**src/rtl/pipe_hazard_ctrl.sv**
```systemverilog
// pipe_hazard_ctrl: per-stage enables/flushes for the 5-stage pipeline (load-use, redirect, dmem wait) plus dmem watchdog.
// Latency: all controls are combinational from state + inputs; state/counters update at the next core edge.
// Backpressure: a dmem wait freezes IF..MEM and bubbles MEM-WB; define PIPE_HAZARD_CTRL_PERF_EN to build perf counters.
module pipe_hazard_ctrl #(
  parameter int REG_ADDR_W  = 5,
  parameter int MEM_TIMEOUT = 256,
  parameter int CNT_WIDTH   = 32
) (
  input  logic                  clk,
  input  logic                  arst_n,
  input  logic [REG_ADDR_W-1:0] id_rs1,
  input  logic [REG_ADDR_W-1:0] id_rs2,
  input  logic                  id_rs1_used,
  input  logic                  id_rs2_used,
  input  logic                  ex_valid,
  input  logic                  ex_is_load,
  input  logic [REG_ADDR_W-1:0] ex_rd,
  input  logic                  ex_redirect,
  input  logic                  mem_req,
  input  logic                  mem_ready,
  output logic                  if_en,
  output logic                  id_en,
  output logic                  ex_en,
  output logic                  mem_en,
  output logic                  wb_en_stage,
  output logic                  id_flush,
  output logic                  ex_flush,
  output logic                  wb_flush,
  output logic                  halted,
  output logic [CNT_WIDTH-1:0]  stall_cycles,
  output logic [CNT_WIDTH-1:0]  flush_events
);

  // Wait counter only has to reach MEM_TIMEOUT-1 before the watchdog trips.
  localparam int WCW = $clog2(MEM_TIMEOUT);
  localparam logic [WCW-1:0] WAIT_LAST = WCW'(MEM_TIMEOUT - 1);

  typedef enum logic [1:0] {
    ST_RESET,
    ST_RUN,
    ST_MEM_WAIT,
    ST_ERROR
  } state_t;

  state_t         state_q, state_d;
  logic [WCW-1:0] wait_cnt_q, wait_cnt_d;

  logic active;
  logic freeze;
  logic redirect;
  logic load_use;

  // Hazard detection; x0 is never a real producer so it never stalls.
  assign active   = (state_q == ST_RUN) || (state_q == ST_MEM_WAIT);
  assign freeze   = active && mem_req && !mem_ready;
  assign redirect = ex_redirect && ex_valid;
  assign load_use = ex_valid && ex_is_load && (ex_rd != '0) &&
                    ((id_rs1_used && (id_rs1 == ex_rd)) ||
                     (id_rs2_used && (id_rs2 == ex_rd)));

  // Next-state and stage controls; priority freeze > redirect > load-use > normal.
  always_comb begin
    state_d     = state_q;
    wait_cnt_d  = wait_cnt_q;
    if_en       = 1'b0;
    id_en       = 1'b0;
    ex_en       = 1'b0;
    mem_en      = 1'b0;
    wb_en_stage = 1'b0;
    id_flush    = 1'b0;
    ex_flush    = 1'b0;
    wb_flush    = 1'b0;
    halted      = 1'b0;
    case (state_q)
      ST_RESET: begin
        id_flush   = 1'b1;
        ex_flush   = 1'b1;
        wb_flush   = 1'b1;
        wait_cnt_d = '0;
        state_d    = ST_RUN;
      end
      ST_RUN, ST_MEM_WAIT: begin
        if (freeze) begin
          // Only the MEM-WB register moves, and it takes a bubble while MEM waits.
          wb_en_stage = 1'b1;
          wb_flush    = 1'b1;
          if (state_q == ST_RUN) begin
            state_d    = ST_MEM_WAIT;
            wait_cnt_d = '0;
          end else if (wait_cnt_q == WAIT_LAST) begin
            state_d    = ST_ERROR;
            wait_cnt_d = '0;
          end else begin
            wait_cnt_d = wait_cnt_q + 1'b1;
          end
        end else begin
          state_d     = ST_RUN;
          wait_cnt_d  = '0;
          ex_en       = 1'b1;
          mem_en      = 1'b1;
          wb_en_stage = 1'b1;
          if (redirect) begin
            // Squash the two younger instructions fetched down the wrong path.
            if_en    = 1'b1;
            id_en    = 1'b1;
            id_flush = 1'b1;
            ex_flush = 1'b1;
          end else if (load_use) begin
            // Hold IF/ID one cycle; the load moves to MEM and a bubble enters EX.
            ex_flush = 1'b1;
          end else begin
            if_en = 1'b1;
            id_en = 1'b1;
          end
        end
      end
      ST_ERROR: begin
        halted = 1'b1;
      end
      default: begin
        state_d    = ST_RESET;
        wait_cnt_d = '0;
      end
    endcase
  end

  // Controller state and dmem wait counter.
  always_ff @(posedge clk or negedge arst_n) begin
    if (!arst_n) begin
      state_q    <= ST_RESET;
      wait_cnt_q <= '0;
    end else begin
      state_q    <= state_d;
      wait_cnt_q <= wait_cnt_d;
    end
  end

`ifdef PIPE_HAZARD_CTRL_PERF_EN
  logic                 stall_evt;
  logic                 redirect_evt;
  logic [CNT_WIDTH-1:0] stall_cnt_q, stall_cnt_d;
  logic [CNT_WIDTH-1:0] flush_cnt_q, flush_cnt_d;

  // Stalls count only while the core is live; a redirect counts only when it is taken.
  assign stall_evt    = active && !if_en;
  assign redirect_evt = active && !freeze && redirect;

  // Saturating perf counters.
  always_comb begin
    stall_cnt_d = stall_cnt_q;
    flush_cnt_d = flush_cnt_q;
    if (stall_evt && !(&stall_cnt_q)) begin
      stall_cnt_d = stall_cnt_q + 1'b1;
    end
    if (redirect_evt && !(&flush_cnt_q)) begin
      flush_cnt_d = flush_cnt_q + 1'b1;
    end
  end

  // Perf counter registers.
  always_ff @(posedge clk or negedge arst_n) begin
    if (!arst_n) begin
      stall_cnt_q <= '0;
      flush_cnt_q <= '0;
    end else begin
      stall_cnt_q <= stall_cnt_d;
      flush_cnt_q <= flush_cnt_d;
    end
  end

  assign stall_cycles = stall_cnt_q;
  assign flush_events = flush_cnt_q;
`else
  assign stall_cycles = '0;
  assign flush_events = '0;
`endif

endmodule

```
**config.mk**
```make
export PLATFORM = asap7
export DESIGN_NAME = pipe_hazard_ctrl
export DESIGN_NICKNAME = d
export VERILOG_FILES = /design/src/rtl/pipe_hazard_ctrl.sv
export SDC_FILE = /design/constraint.sdc
export NUM_CORES = 1
export LEC_CHECK = 0
export BUFFER_PORTS_ARGS = -buffer_cell BUFx2_ASAP7_75t_R
export CAP_MARGIN = 40
export CORE_ASPECT_RATIO = 1.25
export CORE_UTILIZATION = 35
export CORNER = TC
export DETAILED_ROUTE_END_ITERATION = 10
export GPL_TIMING_DRIVEN = 0
export PLACE_DENSITY = 0.71
export SYNTH_ARGS = -nofsm -noshare
export SYNTH_HDL_FRONTEND = slang
export SYNTH_SLANG_ARGS = --single-unit
```
**constraint.sdc**
```tcl
# times in ps, capacitances in fF
create_clock -name clk -period 351 [get_ports clk]
set_clock_uncertainty 15 [all_clocks]
set_input_delay 0 -clock clk [delete_from_list [all_inputs] [get_ports clk]]
set_output_delay 0 -clock clk [all_outputs]
set_load 3 [all_outputs]
```
Word-level counts from Yosys, hierarchy flattened
Cells that the tools add are included.
- output and inout bits: 73
- register bits after elaboration: 10
- word-level logic and storage cells: 51
- reduce and logical (&&, ||, !) cells: 16
- equality and inequality tests: 7
- multiplexer cells: 25
- add/sub/neg operators: 1
- operators with widths (operator ; count):
    $mux 8 ; 3
    $pmux 8 s2 ; 1
    $mux 1 ; 14
    $eq 5x5->1 ; 2
    $add 8x1->8 const B ; 1
    $eq 8x8->1 const B ; 1
    $logic_and 1x1->1 ; 8
    $mux 2 ; 3
    $pmux 1 s2 ; 3
    $reduce_bool 5->1 ; 1
    $eq 2x2->1 const B ; 2
    $ne 4x4->1 const B ; 1
    $pmux 2 s2 ; 1
    $eq 2x1->1 const B ; 1
    $logic_not 2->1 ; 1
    $logic_or 1x1->1 ; 2
    $reduce_and 2->1 ; 1
    $reduce_bool 2->1 ; 1
    $reduce_or 2->1 ; 1
    $logic_not 1->1 ; 1

Depth between registers and ports, before layout
Gate-level depths: netlist (run 1).
- word-level depth: 8
- depth in mapped cells: 6
- mapped depth without buffers: 4

Worst setup path after synthesis (run 1)
Ideal clock, no wire load.
- kind: flip-flop to flip-flop
- from: register wait_cnt_q[0]
- to: register wait_cnt_q[6]
- data arrival time: 233.8 ps
- stages on the path, launching flop included: 5
- setup time: 18.6 ps
- period minus slack after synthesis: 267.4 ps
- slack: 83.6 ps
- data required time: 317.4 ps
- cells stage by stage: DFFASRHQNx1 OR5x1 OR3x2 XOR2x2 AND2x4
- longest elaborated chain between the ends: 5
- elaborated cells on any way between the ends: 6
- RTL lines (element ; RTL line ; RTL):
    start: declaration ; 46 ; logic [WCW-1:0] wait_cnt_q, wait_cnt_d;
    start signal: assignment ; 134 ; wait_cnt_q <= wait_cnt_d;
    $add 8x1->8 / $eq 8x8->1 (equally long branches) ; 94, 90 ;
    $mux 8 (*) ; 90 ; end else if (wait_cnt_q == WAIT_LAST) begin
    $mux 8 (*) ; 87 ; if (state_q == ST_RUN) begin
    $mux 8 (*) ; 83 ; if (freeze) begin
    $pmux 8 s2 (*) ; 74 ; case (state_q)
Mark *: on every way between the ends. The rest lies on a longest branch, timed or not.
A chain may end at the register's enable or synchronous reset.

Final worst setup path (run 1)
- from: register state_q[1]
- to: output port ex_flush
- longest elaborated chain between the ends: 6
- elaborated cells on any way between the ends: 9
- RTL lines (element ; RTL line ; RTL):
    start: declaration ; 45 ; state_t state_q, state_d;
    start signal: assignment ; 133 ; state_q <= state_d;
    $eq 2x1->1 / $eq 2x2->1 (equally long branches) ; 54, 74 ;
    $logic_or 1x1->1 ; 54 ; assign active = (state_q == ST_RUN) || (state_q == ST_MEM_WAIT);
    $logic_and 1x1->1 (2 in series) ; 55 ; assign freeze = active && mem_req && !mem_ready;
    $mux 1 ; 83 ;
    $pmux 1 s2 (*) ; 74 ;
    end: declaration ; 27 ; output logic ex_flush,
Marked as above.

==> results of run 1 <==
## worst max-delay path by stage
stage / from / end / slack [ps]
global placement: wait_cnt_q[0]$_DFFE_PN0P_ / wait_cnt_q[6]$_DFFE_PN0P_ / 73
global route: state_q[1]$_DFFE_PN0P_ / ex_flush / 52
CTS: state_q[1]$_DFFE_PN0P_ / ex_flush / 60
finish: state_q[1]$_DFFE_PN0P_ / ex_flush / 62
floorplan: wait_cnt_q[0]$_DFFE_PN0P_ / wait_cnt_q[6]$_DFFE_PN0P_ / 84
detailed placement: wait_cnt_q[0]$_DFFE_PN0P_ / wait_cnt_q[6]$_DFFE_PN0P_ / 72
## sequential cells by signal (all words and copies together), names as in the netlist
signal      count
wait_cnt_q      8
state_q         2
## worst reg2reg max path, stage delays in order (launching register included)
cell and delay [ps]:
DFFASRHQNx1 77, OR5x1 66, OR3x2 51, XOR2x2 39, AND2x4 18
## layer usage
layer | routed length (microns) | up-vias | part of all wire [%]
M2 | 93 | 551 | 29
M3 | 122 | 121 | 39
M4 | 53 | 52 | 17
M7 | 0 | - | 0
M1 | - | 543 | -
M6 | 0 | 0 | 0
M5 | 46 | 0 | 15
## kinds of logic after synthesis
| logic type | share of synthesized area, % |
|---|---|
| xor+xnor | 14.19 |
| flops | 23.81 |
| buf+inv | 34.89 |
| other cells | 0.5495 |
| fa+ha+maj | 1.648 |
| compound gates | 11.08 |
| simple gates | 13.83 |
## stage by stage
step | instances | util [%] | total power [mW] | setup WS [ps] | hold slack, ps
after global placement | 298 | 52.59 | 0.1224 | 73.17 | -11.99
after detailed placement | 298 | 52.59 | 0.1227 | 72.14 | -11.91
after floorplan | 212 | - | 0.1073 | 83.60 | -36.16
after CTS | 307 | 54.09 | 0.1428 | 60.02 | 5.298
after global routing | 307 | 54.09 | 0.1487 | 52.07 | 6.379
final | 307 | 54.09 | 0.1425 | 61.68 | 4.821
## power groups by stage
stage,registers [mW],logic (mW),clock network (mW)
3_3_place_gp,0.0398,0.0826,0
3_5_place_dp,0.0399,0.0828,0
2_1_floorplan,0.0389,0.0683,0
5_1_grt,0.0396,0.0884,0.0207
6_report,0.0391,0.0842,0.0192
4_1_cts,0.0392,0.0840,0.0195
## what timing repair did
| item | 4_1_cts | 5_1_grt |
|---|---|---|
| hold buffers | 6 | 0 |
| setup buffers | 0 | 0 |
| endpoints found under the hold margin | 11 | 0 |
## layout make-up
type,instances,area share [%]
sequential,10,16.04
timing repair buffer,38,11.72
multi-input combinational,52,27.45
tie,74,13.70
buffer,69,22.21
inverter,7,1.295
clock buffer,3,0.9254
tap,54,6.663
## cell usage in the layout, fill, tap and decap left out, types with 2 or more instances in the layout
cell type	instances
BUFx2	107
TIELOx1	64
XNOR2x2	10
DFFASRHQNx1	10
TIEHIx1	10
INVx1	7
OA211x2	4
OAI21x1	4
BUFx6f	3
NAND2x1	3
AND4x1	3
OR5x1	3
AND3x1	3
XOR2x2	3
MAJx2	2
AOI21x1	2
AO32x1	2
OR3x1	2
==> qor.txt, run 1 <==
outcome: finished, final reports clean
Switching Fraction: 42.27%
startpoint types: flip-flop
cell mode on critical path: BUFx6f
Nets: 279
num ports: 97
Setup Viol. Count Final: 0
global placement routability congestion: 0.5011
internal power: 82.26 uW
Critical Path RT: 336 ps
global routing's busiest layer: M2
M4 Usage GRT: 3.668%
ys flop type: DFFASRHQNx1
Ys Warns: 1
commonest cells in the netlist: BUFx2 (66), DFFASRHQNx1 (10), XNOR2x2 (10)
FMAX: 3456 MHz
synthesized area: 15.92 sq um
CTS H-tree lvls: 1
filler cell count: 272
Flop pwr share: 27.5%
overall routing resource usage: 5.125%
Yosys top cell by area: BUFx2
Core Region: 43.70 sq um
Antenna Nets Post-Route: 0
clock slew at reported path FFs: 18 ps
clk root buf: BUFx2
Area Overhead vs Synth: 48.45%
number of global-route vias before repair: 1,272
cell count along the critical path: 7
worst-margin pin slew: 56.59 ps
gr ovfl total: 0
r2r setup slk: 69 ps
# clock sinks: 10
Critical Path Sink Type: primary output
critical path arrival: 274 ps
GRT M2 Usage: 8.648%
RSZ-0062 raised after global routing: false
max_slew headroom: 82.31%
TritonRoute pass-1 iters: 2
r2r endpoint: wait_cnt_q[6]$_DFFE_PN0P_
Remaining DRCs: 0
synthesized area per cell: 0.1137 sq um
CTS buffer count: 3
dpl cell area: 22.98 sq um
critical path class: reg -> out
Max Cap Viol: 0
M3 Use GR: 8.496%
clock share of power: 13.5%
ys async rst share: 100.0%
post-synthesis sequential area ratio: 23.81%
Sw Pwr: 60.24 uW
DR iter-0 viols: 15
flops & latches, synth: 10
Comb power frac: 59.1%
Pins Over Slew Limit: 0
worst r2r path cells: 4
Min-Delay Path Class: in -> async
Tmin final: 289.3 ps
storage element area: 3.791 sq um
Die Footprint: 76.63 sq um
Crit path max-delay family: compound AO/OA/AOI/OAI gates
vias per inst: 4.127
Longest Clk Path Bufs: 2
Die H: 9.540 microns
Vias: 1,267
die span in x: 8.032 microns
crit path max fanout: 8
wire length per cell: 1.029 microns
port bufs: 32
worst skew pair latency: 39 ps
post_cts resized: 0
CP max stage cell: DFFASRHQNx1
fin crit share: 82.43%
antenna diode count: 0
most frequent cell after synthesis: BUFx2
Peak VDD IR: 1.064 mV
Initial Utilization: 36.44%
FP Rows: 27
worst path cell trace: BUFx6f, XNOR2x1, AOI21x1, AO32x1, BUFx6f, AO21x2, BUFx2
post-synth cell types: 29
Leakage: 21.12 nW
Multi-input gate area: 6.488 sq um
final hold vios: 0
cell area after layout: 23.63 sq um
largest net degree at the start of global routing: 11
CP max stage delay: 60 ps
Post-Route WL: 316 microns
share of cells above drive strength 1: 53.36%
Final HPWL DP: 293.5 microns
first-pass GRT wire length: 507 microns
crit path buf inv count: 3
Post-Route Setup TNS: 0 ps
largest cells by area after synthesis: BUFx2 (30%), DFFASRHQNx1 (24%), XNOR2x2 (10%), XOR2x2 (3.0%), OA211x2 (2.9%)
r2r startpoint: wait_cnt_q[0]$_DFFE_PN0P_
TritonCTS clock tree: done
Syn Inst Count: 140
Synth top area share: 30.22%
power per cell area: 6030 nW/um^2
Note: power is estimated with default switching activity, not from simulation.
==> inputs of run 2 (changes only) <==
--- a/config.mk
+++ b/config.mk
@@ -12,7 +12,7 @@
 export CORNER = TC
 export DETAILED_ROUTE_END_ITERATION = 10
 export GPL_TIMING_DRIVEN = 0
-export PLACE_DENSITY = 0.71
+export PLACE_DENSITY = 0.74
 export SYNTH_ARGS = -nofsm -noshare
 export SYNTH_HDL_FRONTEND = slang
 export SYNTH_SLANG_ARGS = --single-unit
==> constraint.sdc (replaced) <==
# times in ps, capacitances in fF
create_clock -name clk -period 250 [get_ports clk]
set_clock_uncertainty 15 [all_clocks]
set_input_delay 0 -clock clk [delete_from_list [all_inputs] [get_ports clk]]
set_output_delay 0 -clock clk [all_outputs]
set_load 3 [all_outputs]
==> qor.txt, run 2 (same netlist as run 1, synthesis figures left out) <==
r2r setup slk: 0 ps (-69 ps)
r2r startpoint: wait_cnt_q[3]$_DFFE_PN0P_
port bufs: 32 (unchanged)
worst r2r path cells: 4 (unchanged)
DR iter-0 viols: 8 (-7)
CP max stage delay: 62 ps (+2 ps)
Max Cap Viol: 0 (unchanged)
Tmin final: 258.1 ps
fin crit share: 103.3%
Leakage: 24.52 nW (+16%)
Nets: 294 (+5.4%)
# clock sinks: 10 (unchanged)
Die Footprint: 76.63 sq um (unchanged)
share of cells above drive strength 1: 56.13% (+2.8 points)
most frequent cells in the layout: BUFx2 (104), TIELOx1 (64), BUFx3 (16)
die span in x: 8.032 microns (unchanged)
r2r endpoint: wait_cnt_q[6]$_DFFE_PN0P_
Post-Route WL: 341 microns (+7.9%)
Min-Delay Path Class: in -> async
Die H: 9.540 microns (unchanged)
failing checks: setup timing
max reg flops: 8 (unchanged)
Biggest register: wait_cnt_q
FP Rows: 27 (unchanged)
TritonRoute pass-1 iters: 2 (unchanged)
CTS buffer count: 3 (unchanged)
Final Worst Setup Slack: -8.134 ps (-69.82 ps)
Core Region: 43.70 sq um (unchanged)
Setup Viol. Count Final: 3 (+3)
dpl cell area: 22.98 sq um (unchanged)
wire length per cell: 1.056 microns (+2.6%)
antenna diode count: 0 (unchanged)
commonest non-fill, non-tap cell in the layout: BUFx2
CP max stage cell: DFFASRHQNx1
Area Overhead vs Synth: 58.79%
startpoint types: flip-flop
vias per inst: 4.245 (+2.8%)
biggest regs: wait_cnt_q: 8 flops, state_q: 2 flops
Pins Over Slew Limit: 0 (unchanged)
Initial Utilization: 36.44% (unchanged)
Antenna Nets Post-Route: 0 (unchanged)
number of global-route vias before repair: 1,460 (+15%)
CTS H-tree lvls: 1 (unchanged)
Vias: 1,371 (+8.2%)
Critical Path Sink Type: primary output
cell mode on critical path: BUFx6f
gr ovfl total: 0 (unchanged)
clock slew at reported path FFs: 19 ps (about the same)
first-pass GRT wire length: 556 microns (+9.7%)
Peak VDD IR: 2.080 mV (+96%)
final hold vios: 0 (unchanged)
worst-margin pin slew: 55.81 ps (-0.7883 ps)
outcome: finished with violations
power per cell area: 9621 nW/um^2 (+60%)
max_slew headroom: 82.56% (+0.25 points)
worst path cell trace: BUFx6f, BUFx6f, BUFx3, AO32x1, AO21x2, BUFx6f
largest net degree at the start of global routing: 11 (unchanged)
TritonCTS clock tree: done
Remaining DRCs: 0 (unchanged)
# placed instances: 298 (unchanged)
crit path max fanout: 3 (-5)
Non-Filler Instances: 323 (+5.2%)
Longest Clk Path Bufs: 2 (unchanged)
clk root buf: BUFx2
overall routing resource usage: 5.609% (+0.48 points)
worst slack, placed: -26.73 ps (-98.88 ps)
worst skew pair latency: 39 ps (about the same)
Post-Route Setup TNS: -8.280 ps (-8.280 ps)
cell area after layout: 25.28 sq um (+7.0%)
Critical Path RT: 235 ps (-101 ps)
num ports: 97 (unchanged)
Final HPWL DP: 296.4 microns (+0.99%)
global placement routability congestion: 0.5002 (-0.18%)
critical path arrival: 243 ps (-31 ps)
FMAX: 3874 MHz
critical path class: reg -> out
RSZ-0062 raised after global routing: true
[run 2: cell types whose count changed in the layout (fill, tap and decap cells not counted)]
cell,delta
BUFx3,+16
BUFx8,+1
BUFx2,-3
BUFx6f,+2
[run 2: per-stage QoR]
step	utilization (%)	total power, mW	hold WS (ps)
final	57.86	0.2432	2.008
after global routing	57.86	0.2532	2.527
after CTS	57.42	0.2378	2.035
after detailed placement	52.59	0.1725	-12.56
after global placement	52.59	0.1716	-12.31
after floorplan	-	0.1506	-36.16
[run 2: worst max-delay path, delay by kind of cell, from the launching register on]
| kind | cells | cell delay, ps |
|---|---|---|
| flops | 1 | 62 |
| compound gates | 2 | 62 |
| buf+inv | 4 | 79 |
[run 2: worst max path at each step]
stage,from,endpoint,slack (ps),cells past startpoint
finish,state_q[1]$_DFFE_PN0P_,ex_flush,-8,6
global route,state_q[1]$_DFFE_PN0P_,ex_flush,-14,6
CTS,state_q[1]$_DFFE_PN0P_,ex_flush,-6,6
detailed placement,wait_cnt_q[2]$_DFFE_PN0P_,wait_cnt_q[6]$_DFFE_PN0P_,-27,4
global placement,wait_cnt_q[2]$_DFFE_PN0P_,wait_cnt_q[6]$_DFFE_PN0P_,-26,4
floorplan,wait_cnt_q[2]$_DFFE_PN0P_,wait_cnt_q[6]$_DFFE_PN0P_,-16,4
[run 2: where the power goes]
group          switching (mW)  internal, mW  total, mW  leakage (nW)
Combinational          0.0725        0.0804      0.153          22.5
Sequential            0.00403        0.0452     0.0492          1.58
Clock                  0.0156        0.0255     0.0411         0.443
Total                  0.0921         0.151      0.243          24.5
[run 2: final cells by class]
class / instances / area [sq um]
Tie cell: 74 / 3.237
Sequential cell: 10 / 3.791
Timing Repair Buffer: 55 / 4.461
Clock buffer: 4 / 0.3937
Fill cell: 255 / 18.41
Buffer: 67 / 5.030
Tap cell: 54 / 1.575
Inverter: 7 / 0.3062
Multi-Input combinational cell: 52 / 6.488
[run 2: routing by layer]
layer	global-route usage, %	vias up	wire length (microns)
M1	-	574	-
M2	8.305	621	93
M3	10.96	122	149
M4	3.296	54	47
M5	5.520	0	51
M6	0	0	0
M7	0	-	0
[run 2: what timing repair did]
item                       CTS  global route
setup buffers               14             3
setup endpoints to repair    4             5
cloned                       0             0
gates resized for setup      7             0
hold endpoints to repair    11             0
pin swaps                    6             5
hold buffers                 6             0
==> inputs of run 3 (changes only) <==
--- a/config.mk
+++ b/config.mk
@@ -7,12 +7,14 @@
 export LEC_CHECK = 0
 export BUFFER_PORTS_ARGS = -buffer_cell BUFx2_ASAP7_75t_R
 export CAP_MARGIN = 40
+export CELL_PAD_IN_SITES_DETAIL_PLACEMENT = 0
+export CELL_PAD_IN_SITES_GLOBAL_PLACEMENT = 2
 export CORE_ASPECT_RATIO = 1.25
-export CORE_UTILIZATION = 35
+export CORE_UTILIZATION = 20
 export CORNER = TC
 export DETAILED_ROUTE_END_ITERATION = 10
 export GPL_TIMING_DRIVEN = 0
-export PLACE_DENSITY = 0.74
+export PLACE_DENSITY_LB_ADDON = 0.1
 export SYNTH_ARGS = -nofsm -noshare
 export SYNTH_HDL_FRONTEND = slang
 export SYNTH_SLANG_ARGS = --single-unit
==> qor.txt, run 3 (same netlist as run 1, synthesis figures left out) <==
vias per inst: 4.021 (-5.3%)
# clock sinks: 10 (unchanged)
Initial Utilization: 20.63% (-16 points)
startpoint types: flip-flop
die span in x: 9.980 microns (+24%)
failing checks: setup timing
max reg flops: 8 (unchanged)
fin crit share: 105.2% (+2.0 points)
TritonRoute pass-1 iters: 2 (unchanged)
Biggest register: wait_cnt_q
Post-Route WL: 399 microns (+17%)
final core occ: 33.81% (-24 points)
Pins Over Slew Limit: 0 (unchanged)
worst skew pair latency: 40 ps (about the same)
Final Worst Setup Slack: -13.01 ps (-4.875 ps)
outcome: finished with violations
Nets: 294 (unchanged)
cell area after layout: 26.08 sq um (+3.2%)
Die H: 11.98 microns (+26%)
Critical Path Sink Type: flip-flop
Core Region: 77.16 sq um (+77%)
global placement routability congestion: 0.5306 (+6.1%)
power per cell area: 9440 nW/um^2 (-1.9%)
cell mode on critical path: BUFx6f
r2r setup slk: -13 ps (-13 ps)
Tmin final: 263.0 ps (+4.875 ps)
biggest regs: wait_cnt_q: 8 flops, state_q: 2 flops
Setup Viol. Count Final: 2 (-1)
CTS buffer count: 3 (unchanged)
Area Overhead vs Synth: 63.83%
CTS H-tree lvls: 1 (unchanged)
critical path class: reg -> reg
clock slew at reported path FFs: 21 ps (+2 ps)
CP max stage cell: DFFASRHQNx1
largest net degree at the start of global routing: 11 (unchanged)
Antenna Nets Post-Route: 0 (unchanged)
antenna diode count: 0 (unchanged)
TritonCTS clock tree: done
crit path max fanout: 6 (+3)
Final HPWL DP: 340.3 microns (+15%)
commonest non-fill, non-tap cell in the layout: BUFx2
Post-Route Setup TNS: -19.97 ps (-11.69 ps)
FP Rows: 36 (+33%)
Leakage: 25.38 nW (+3.5%)
port bufs: 32 (unchanged)
num ports: 97 (unchanged)
most frequent cells in the layout: BUFx2 (103), TIELOx1 (64), BUFx3 (14)
overall routing resource usage: 4.000% (-1.6 points)
crit path buf inv count: 3 (-1)
RSZ-0062 raised after global routing: true
Remaining DRCs: 0 (unchanged)
Vias: 1,371 (unchanged)
clk root buf: BUFx2
worst path cell trace: BUFx6f, BUFx6f, NOR2x2, BUFx3, OR3x2, XOR2x2, AND2x4
CP max stage delay: 61 ps (about the same)
number of global-route vias before repair: 1,355 (-7.2%)
M2 wire length: 124 microns (+33%)
M3 wire len: 177 microns (+19%)
Min-Delay Path Class: in -> async
final hold vios: 0 (unchanged)
worst-margin pin slew: 60.12 ps (+4.311 ps)
max_slew headroom: 81.21% (-1.3 points)
first-pass GRT wire length: 616 microns (+11%)
share of cells above drive strength 1: 56.13% (unchanged)
M4 Routed Length: 66 microns (+40%)
FMAX: 3802 MHz (-1.9%)
dpl cell area: 23.50 sq um (+2.3%)
Longest Clk Path Bufs: 2 (unchanged)
Crit path max-delay family: simple AND/OR/NAND/NOR gates
total power: 246.2 uW (+1.2%)
Critical Path RT: 259 ps (+24 ps)
Max Cap Viol: 0 (unchanged)
Peak VDD IR: 1.618 mV (-22%)
wire length per cell: 1.170 microns (+11%)
Die Footprint: 119.5 sq um (+56%)
DR iter-0 viols: 18 (+10)
critical path arrival: 272 ps (+29 ps)
gr ovfl total: 0 (unchanged)
==> run 3: cell types whose count changed in the layout (fill, tap and decap cells not counted) <==
| cell | before | now |
|---|---|---|
| BUFx12f | 0 | 1 |
| BUFx6f | 5 | 6 |
| BUFx2 | 104 | 103 |
| BUFx3 | 16 | 14 |
| BUFx4f | 0 | 1 |
==> run 3: final timing paths <==
path	from	endpoint	cells past startpoint
max in group asynchronous	arst_n	state_q[1]$_DFFE_PN0P_	5
hold / removal	arst_n	wait_cnt_q[1]$_DFFE_PN0P_	5
hold reg to reg	wait_cnt_q[3]$_DFFE_PN0P_	wait_cnt_q[3]$_DFFE_PN0P_	2
min in group clk	mem_ready	state_q[1]$_DFFE_PN0P_	5
setup / recovery	state_q[0]$_DFFE_PN0P_	wait_cnt_q[6]$_DFFE_PN0P_	7
setup reg to reg	state_q[0]$_DFFE_PN0P_	wait_cnt_q[6]$_DFFE_PN0P_	7
==> run 3: repair_timing <==
action | CTS | global route
hold buffers | 6 | 0
resized for setup | 8 | 2
hold endpoints to repair | 11 | 0
endpoints found under the setup margin | 6 | 6
pin swaps | 10 | 4
setup buffers | 16 | 1
==> run 3: where the power goes <==
| part | internal (mW) | switching [mW] | total, mW |
|---|---|---|---|
| registers | 0.0451 | 0.00452 | 0.0496 |
| clock network | 0.0256 | 0.0166 | 0.0422 |
| logic | 0.0811 | 0.0733 | 0.154 |
| total | 0.152 | 0.0944 | 0.246 |
==> run 3: worst register-to-register path, stage by stage, from the launching register on <==
cell	delay [ps]
DFFASRHQNx1	61
BUFx6f	22
BUFx6f	17
NOR2x2	13
BUFx3	22
OR3x2	41
XOR2x2	39
AND2x4	18
==> run 3: cell type report <==
| cell class | count | area (sq um) |
|---|---|---|
| tie | 74 | 3.237 |
| tap | 72 | 2.100 |
| buffer | 67 | 5.030 |
| timing repair buffer | 55 | 4.739 |
| sequential | 10 | 3.791 |
| multi-input combinational | 52 | 6.488 |
| fill | 433 | 51.07 |
| inverter | 7 | 0.3062 |
| clock buffer | 4 | 0.3937 |
==> run 3: metal layers <==
metal / share of wire (%) / GRT usage (%) / vias up
M1: - / - / 574
M2: 31 / 6.658 / 623
M3: 44 / 7.694 / 119
M4: 17 / 3.768 / 55
M5: 7.8 / 1.676 / 0
M6: 0 / 0 / 0
M7: 0 / 0 / -
==> run 3: through the flow <==
step                      setup WS (ps)  hold slack, ps  cells
after floorplan                  -16.13          -36.16    212
after global placement           -28.40          -11.63    316
after detailed placement         -28.77          -11.53    316
after CTS                        -13.28           3.738    341
after global routing             -18.16           4.648    341
final                            -13.01           3.021    341
